**src/rtl/pulse_train_gen.sv**
```systemverilog
// Multi-channel programmable pulse-train generator: delay, then COUNT pulses of WIDTH cycles every PERIOD.
// Optional macro PULSE_INVERT_EN adds a live per-channel output inversion input `inv`.
module pulse_train_ch #(
    parameter int CW = 32,
    parameter int NW = 16
) (
    input  logic          clk,
    input  logic          rst,
    input  logic          start,
    input  logic [CW-1:0] delay,
    input  logic [CW-1:0] width,
    input  logic [CW-1:0] period,
    input  logic [NW-1:0] count,
`ifdef PULSE_INVERT_EN
    input  logic          inv,
`endif
    output logic          out,
    output logic          busy,
    output logic          done
);
    localparam logic [1:0] S_IDLE  = 2'd0;
    localparam logic [1:0] S_DELAY = 2'd1;
    localparam logic [1:0] S_HIGH  = 2'd2;
    localparam logic [1:0] S_LOW   = 2'd3;

    logic [1:0]    state_q, state_d;
    logic [CW-1:0] tmr_q, tmr_d, dly_q, dly_d, wid_q, wid_d, low_q, low_d;
    logic [NW-1:0] num_q, num_d, pcnt_q, pcnt_d;
    logic          prev_q, prev_d, armed_q, armed_d, fin_q, fin_d;
    logic          out_q, out_d, busy_q, busy_d, done_q, done_d;
    logic          trig, inv_bit;

`ifdef PULSE_INVERT_EN
    assign inv_bit = inv;
`else
    assign inv_bit = 1'b0;
`endif

    // armed_q keeps a start held high through reset from looking like a fresh rising edge
    assign trig = start && !prev_q && armed_q;

    always_comb begin
        state_d = state_q;
        tmr_d   = tmr_q;
        dly_d   = dly_q;
        wid_d   = wid_q;
        low_d   = low_q;
        num_d   = num_q;
        pcnt_d  = pcnt_q;
        fin_d   = 1'b0;
        prev_d  = start;
        armed_d = armed_q | ~start;
        case (state_q)
            S_IDLE: begin
                if (trig) begin
                    dly_d  = delay;
                    wid_d  = width;
                    low_d  = (period > width) ? (period - width) : CW'(1);
                    num_d  = count;
                    tmr_d  = '0;
                    pcnt_d = '0;
                    if (width == '0)      fin_d   = 1'b1;
                    else if (delay == '0) state_d = S_HIGH;
                    else                  state_d = S_DELAY;
                end
            end
            S_DELAY: begin
                if (tmr_q == dly_q - CW'(1)) begin
                    tmr_d   = '0;
                    state_d = S_HIGH;
                end else begin
                    tmr_d = tmr_q + CW'(1);
                end
            end
            S_HIGH: begin
                if (tmr_q == wid_q - CW'(1)) begin
                    tmr_d  = '0;
                    pcnt_d = pcnt_q + NW'(1);
                    if (num_q != '0 && pcnt_q + NW'(1) == num_q) begin
                        state_d = S_IDLE;
                        fin_d   = 1'b1;
                    end else begin
                        state_d = S_LOW;
                    end
                end else begin
                    tmr_d = tmr_q + CW'(1);
                end
            end
            S_LOW: begin
                if (tmr_q == low_q - CW'(1)) begin
                    tmr_d   = '0;
                    state_d = S_HIGH;
                end else begin
                    tmr_d = tmr_q + CW'(1);
                end
            end
            default: state_d = S_IDLE;
        endcase
        if (state_q != S_IDLE && !start) begin
            state_d = S_IDLE;
            fin_d   = 1'b0;
        end
        // outputs are one register stage behind the state
        out_d  = (state_q == S_HIGH) ^ inv_bit;
        busy_d = (state_q != S_IDLE);
        done_d = fin_q;
    end

    always_ff @(posedge clk) begin
        if (rst) begin
            state_q <= S_IDLE;
            tmr_q   <= '0;
            dly_q   <= '0;
            wid_q   <= '0;
            low_q   <= '0;
            num_q   <= '0;
            pcnt_q  <= '0;
            prev_q  <= 1'b0;
            armed_q <= 1'b0;
            fin_q   <= 1'b0;
            out_q   <= inv_bit;
            busy_q  <= 1'b0;
            done_q  <= 1'b0;
        end else begin
            state_q <= state_d;
            tmr_q   <= tmr_d;
            dly_q   <= dly_d;
            wid_q   <= wid_d;
            low_q   <= low_d;
            num_q   <= num_d;
            pcnt_q  <= pcnt_d;
            prev_q  <= prev_d;
            armed_q <= armed_d;
            fin_q   <= fin_d;
            out_q   <= out_d;
            busy_q  <= busy_d;
            done_q  <= done_d;
        end
    end

    assign out  = out_q;
    assign busy = busy_q;
    assign done = done_q;
endmodule

module pulse_train_gen #(
    parameter int CH = 4,
    parameter int CW = 32,
    parameter int NW = 16
) (
    input  logic             clk_Pulse,
    input  logic             rst,
    input  logic [CH-1:0]    start,
    input  logic [CH*CW-1:0] delay,
    input  logic [CH*CW-1:0] width,
    input  logic [CH*CW-1:0] period,
    input  logic [CH*NW-1:0] count,
`ifdef PULSE_INVERT_EN
    input  logic [CH-1:0]    inv,
`endif
    output logic [CH-1:0]    out,
    output logic [CH-1:0]    busy,
    output logic [CH-1:0]    done
);
    for (genvar i = 0; i < CH; i++) begin : g_ch
        pulse_train_ch #(.CW(CW), .NW(NW)) u_ch (
            .clk    (clk_Pulse),
            .rst    (rst),
            .start  (start[i]),
            .delay  (delay[i*CW +: CW]),
            .width  (width[i*CW +: CW]),
            .period (period[i*CW +: CW]),
            .count  (count[i*NW +: NW]),
`ifdef PULSE_INVERT_EN
            .inv    (inv[i]),
`endif
            .out    (out[i]),
            .busy   (busy[i]),
            .done   (done[i])
        );
    end
endmodule

```
**config.mk**
```make
export PLATFORM = ihp-sg13g2
export DESIGN_NAME = pulse_train_gen
export DESIGN_NICKNAME = d
export VERILOG_FILES = /design/src/rtl/pulse_train_gen.sv
export SDC_FILE = /design/constraint.sdc
export NUM_CORES = 2
export LEC_CHECK = 0
export BUFFER_PORTS_ARGS = -buffer_cell sg13g2_buf_2
export CAP_MARGIN = 20
export CORE_AREA = 20 20 476 479
export CTS_CLUSTER_SIZE = 6
export DETAILED_ROUTE_END_ITERATION = 10
export DIE_AREA = 0 0 496 499
export PLACE_DENSITY = 0.74
export SETUP_SLACK_MARGIN = 0.4
export SLEW_MARGIN = 20
export SYNTH_ARGS = -nofsm -noshare
export SYNTH_HDL_FRONTEND = slang
export SYNTH_SLANG_ARGS = --single-unit
```
**constraint.sdc**
```tcl
create_clock -name clk_Pulse -period 4 [get_ports clk_Pulse]
set_input_delay 0.6 -clock clk_Pulse [delete_from_list [all_inputs] [get_ports clk_Pulse]]
set_output_delay 0.6 -clock clk_Pulse [all_outputs]
set_load 0.02 [all_outputs]
```
* After elaboration in Yosys (flattened, before gate mapping) *
Cells that the tools add are included.

storage, ports and cells
  flip-flop bits (word level) = 672
  input bits = 454
  logic and storage cells = 288

operators by class
  add/subtract/negate cells = 24
  order comparisons = 4
  equal/unequal tests = 48
  muxes and demuxes = 88
  bitwise operators = 8
  reductions and logical operators = 64

operators by type and width
  cell                                                    count
  2-to-1 mux 32 bit                                       20
  one-hot mux 32 bit (4 select lines)                     4
  equality test 32 bit                                    12
  subtractor 32 x 1 -> 32 bit (second input constant)     12
  logical NOT 32 bit                                      8
  adder 32 x 1 -> 32 bit (second input constant)          4
  > comparator 32 bit                                     4
  2-to-1 mux 16 bit                                       8
  one-hot mux 16 bit (2 select lines)                     4
  subtractor 32 bit                                       4
  adder 16 x 1 -> 16 bit (second input constant)          4
  equality test 16 bit                                    4
  nonzero test 16 bit                                     4
  2-to-1 mux 2 bit                                        28
  inequality test 2 x 1 -> 1 bit (second input constant)  16
  one-hot mux 2 bit (4 select lines)                      4
  AND reduction 5 bit                                     4
  equality test 2 bit (second input constant)             8
  logical AND 1 bit                                       16
  2-to-1 mux 1 bit                                        16
  nonzero test 2 bit                                      8
  AND reduction 3 bit                                     4
  equality test 2 x 1 -> 1 bit (second input constant)    4
  logical NOT 1 bit                                       8
  7 further kinds                                         28

* Longest topological paths before layout *
  word-level depth = 6
  gate-level depth with buffers = 24
  gate-level depth less buffers = 14

* Modules after synthesis *
From an unflattened synthesis, not the netlist that was laid out.

unflattened totals
  cell total of the unflattened synthesis = 7,788
  area total of the unflattened synthesis = 102,535.6 µm²

by module, submodules not included
  module                             times used  cells an instance  area an instance (µm²)
  pulse_train_ch (g_ch[0].u_ch ...)  3           1,991              26,077.8
  pulse_train_ch (g_ch[3].u_ch)      1           1,815              24,302.3

* Worst setup path after synthesis *
Ideal clock, no wire load.

  path kind = input to register
  start = input start[0]
  end = register g_ch[0].u_ch.tmr_q[29]
  data arrival time = 2,904 ps
  required time = 3,879 ps
  setup slack = 975 ps
  cell stages on the path = 22
  cells stage by stage = nand3b_1 > buf_2 > a21oi_1 > and3_1 > buf_2 > and4_1 > buf_1 > and4_1 > buf_2 > and3_1 > buf_2 > and4_1 > buf_2 > nand2_1 > nor3_2 > and4_1 > buf_2 > and2_1 > buf_2 > nand3_1 > xnor2_1 > nor2_1

between the ends
  longest elaborated chain between the ends = 3

RTL lines
  what                                      RTL line  RTL
  start, declared                           153       input logic [CH-1:0] start,
  logical AND 1 bit (2 in series)           40        assign trig = start && !prev_q && armed_q;
  inequality test 2 x 1 -> 1 bit (no line)  -
  end signal, assigned                      126       tmr_q <= tmr_d;
  end, declared                             27        logic [CW-1:0] tmr_q, tmr_d, dly_q, dly_d, wid_q, wid_d, low_q, low_d;

Every way passes these cells.
A chain may end at the register's enable or synchronous reset.

* Worst setup path in the final report *
  start = register g_ch[1].u_ch.wid_q[1]
  end = register g_ch[1].u_ch.pcnt_q[7]

between the ends
  longest elaborated chain between the ends = 4

RTL lines
  what                                      RTL line  RTL
  start, declared                           27
  start signal, assigned                    128       wid_q <= wid_d;
  subtractor 32 x 1 -> 32 bit               76        if (tmr_q == wid_q - CW'(1)) begin
  equality test 32 bit                      76
  inequality test 2 x 1 -> 1 bit (no line)  -
  AND reduction 3 bit (no line)             -
  end signal, assigned                      131       pcnt_q <= pcnt_d;
  end, declared                             28        logic [NW-1:0] num_q, num_d, pcnt_q, pcnt_d;

Every way passes these cells.

==> results.yml <==
outcome:
  status: "finished, violations left"
  violations: "max-fanout violations"
worst_setup_path:
  cp_top_family: "simple AND/OR/NAND/NOR gates"
  setup.worst_path.start_class: "register"
  path_cells: "or4_1 > nor4_2 > nand4_1 > nor4_1 > nand3_1 > mux2_1 > nand2_1 > nor4_1 > nand3_1 > nand2b_2 > nand2_1 > buf_1 > o21ai_1 > a22oi_1 > nor2_1"
  crit_path_start: "g_ch[1].u_ch.wid_q[1]"
  arrival_ps: 3570
  critical-path-max-stage-delay_ps: 370
  ff2ff_path_depth: 15
  cp_slowest_cell: "nand4_1"
  rrSetupSlack_ps: 660
  worstPathMaxFanout: 8
  timing.rr.start: "g_ch[1].u_ch.wid_q[1]"
  worstPathRequired_ps: 4240
  critPathBufInv: 1
  path_class: "reg2reg"
  path_depth: 15
  critPathCaptureType: "register"
detailed_routing:
  routed_wl_microns: 207000
  drt_pass1_iterations: 5
  metal4_length_microns: 10600
  wl_metal2_microns: 107000
  top_layer: "Metal5"
  drc_errors: 0
  first_iter_violations: 2813
  vias: 46500
  antenna_left: 0
  wl_metal3_microns: 89100
  wl_per_cell_microns: 27.6
  via_per_inst: 6.20
finish:
  stdcell_area_sq_um: 102000
  num_antenna_cells: 0
  fin_nets: 7955
  finish.utilization_pct: 49.2
  final_common_cell: "nand2_1"
  syn_to_final_growth_pct: 9.31
  final_cell_mix: "980 x nand2_1, 672 x dfrbpq_1, 672 x tiehi"
  drive_above_1_share_pct: 8.52
clock_tree:
  cts_resized: 0
  cts_buffers: 129
  cts_root_buffer: "buf_16"
  postCtsSetupRepairBufs: 0
  cts_sinks: 672
  hold_buffers: 0
  clk_path_buf_depth: 3
  cts_tree: "built"
  insertion_delay_ps: 380
  cts_max_level: 4
  clk_pin_slew_worst_paths_ps: 20
grt:
  grt_pass1_vias: 44900
  grtUsageTotal_pct: 10.5
  grt_overflow: 0
  grt_max_degree: 17
  antenna_found_initial: 4
  grt_pass1_wl_microns: 313000
timing:
  slew_headroom_pct: 64.7
  fmax_mhz: 300
  drv_fanout: 1
  period_share_pct: 83.4
  drv_slew: 0
  finalCriticalPeriod_ps: 3340
  finClkSkew_ps: 18.9
  setup_violations: 0
  tns_ps: 0
  rsz0062_at_grt: "no"
  hold_violations: 0
  tightest_slew_ps: 885
worst_hold_path:
  min_delay_path_depth: 1
  worstHoldStart: "g_ch[3].u_ch.done_d"
  min_path_type: "reg2reg"
power_and_ir_drop:
  leakage_nw: 7040
  vdd_drop_max_mv: 3.94
  power_density_nw_per_um2: 199
floorplanning:
  die_w_microns: 496
  tap-cell-count: 0
  design.core.area_sq_um: 207000
  pin_count: 466
  row_count: 120
  fp.dieH_microns: 499
  initial_utilization_pct: 45.0
  die-area_sq_um: 248000
placed_design:
  portBuffers: 465
  place.gp.congestion: 0.532
  placed_area_sq_um: 95700
  hpwl_microns: 171000
synth:
  syn_avg_cell_area_sq_um: 13.4
  synth_cell_types: 39
  synth_area_leaders: "dfrbpq_1 35%, nand2_1 7.7%, xnor2_1 7.4%"
  syn-cell-area_sq_um: 92900
  netlist.area_leader.share_pct: 35.4
  synthCells: 6948
  ys_seq_elements: 672
  yosys_warnings: 1
  yosysSeqAreaShare_pct: 35.4
  yosys.area.top_type: "dfrbpq_1"
run:
  maxCapViolations: 0
==> power breakdown <==
part           internal (mW)  total [mW]  switching (mW)
clock                   4.67        6.94            2.27
sequential              9.48        9.71           0.226
combinational           1.46        3.55            2.09
==> synth_stat cells (all sizes together) <==
master,instances
and4,35
xnor2,474
buf,1010
tiehi,1
nand2,982
nand3b,70
nand3,121
dfrbpq,672
inv,211
nand4,112
nor4,195
or4,45
nor3,230
or2,61
mux2,63
o21ai,380
a21oi,614
a22oi,122
xor2,276
nor2,545
nand2b,176
a221oi,39
and3,49
and2,124
nor2b,201
a21o,105
or3,35
==> cells by family (layout without fill, tap and decap cells) <==
family,Yosys count,count (layout),synth area share (%)
XOR/XNOR,750,750,11.7
buffers and inverters,1221,1101,10.3
other,1,672,0.00781
AND/OR/NAND/NOR,2981,2981,28.1
multiplexers,63,63,1.23
flip-flops,672,672,35.4
AO/OA/AOI/OAI,1260,1260,13.2
==> metal layers <==
layer / vias up / global-route usage, %
Metal1: 23700 / -
Metal3: 1465 / 16.4
Metal5: - / 0
Metal2: 21300 / 25.6
Metal4: 19 / 0.636
==> cell type report <==
type	count	area [sq um]
Clock buffer	129	5850
Tie cell	672	4880
Timing Repair Buffer	761	6390
Inverter	211	1150
Multi-Input combinational cell	5054	50400
Fill cell	12100	105000
Sequential cell	672	32900
==> per-stage QoR <==
| stage | setup slack, ps | power (mW) | hold slack (ps) | cells |
|---|---|---|---|---|
| floorplan | 975 | 12.6 | 246 | 7619 |
| global placement | 637 | 13.1 | 249 | 7364 |
| detailed placement | 541 | 13.2 | 248 | 7364 |
| CTS | 587 | 20.2 | 255 | 7493 |
| global route | 404 | 20.9 | 260 | 7499 |
| finish | 664 | 20.2 | 256 | 7499 |
==> worst paths after layout <==
check / end
max: g_ch[1].u_ch.pcnt_q[7]
min: g_ch[3].u_ch.done
max reg2reg: g_ch[1].u_ch.pcnt_q[7]
min reg2reg: g_ch[3].u_ch.done
==> sequential cells by signal, indices dropped and copies added, names as in the netlist <==
register           count
g_ch.u_ch.pcnt_q      64
g_ch.u_ch.wid_q      128
g_ch.u_ch.done         4
g_ch.u_ch.num_q       64
g_ch.u_ch.armed_q      4
g_ch.u_ch.out          4
g_ch.u_ch.prev_q       4
g_ch.u_ch.low_q      128
g_ch.u_ch.state_q      8
g_ch.u_ch.busy         4
g_ch.u_ch.dly_q      128
g_ch.u_ch.tmr_q      128
g_ch.u_ch.done_d       4
Note: power is estimated with default switching activity, not from simulation.
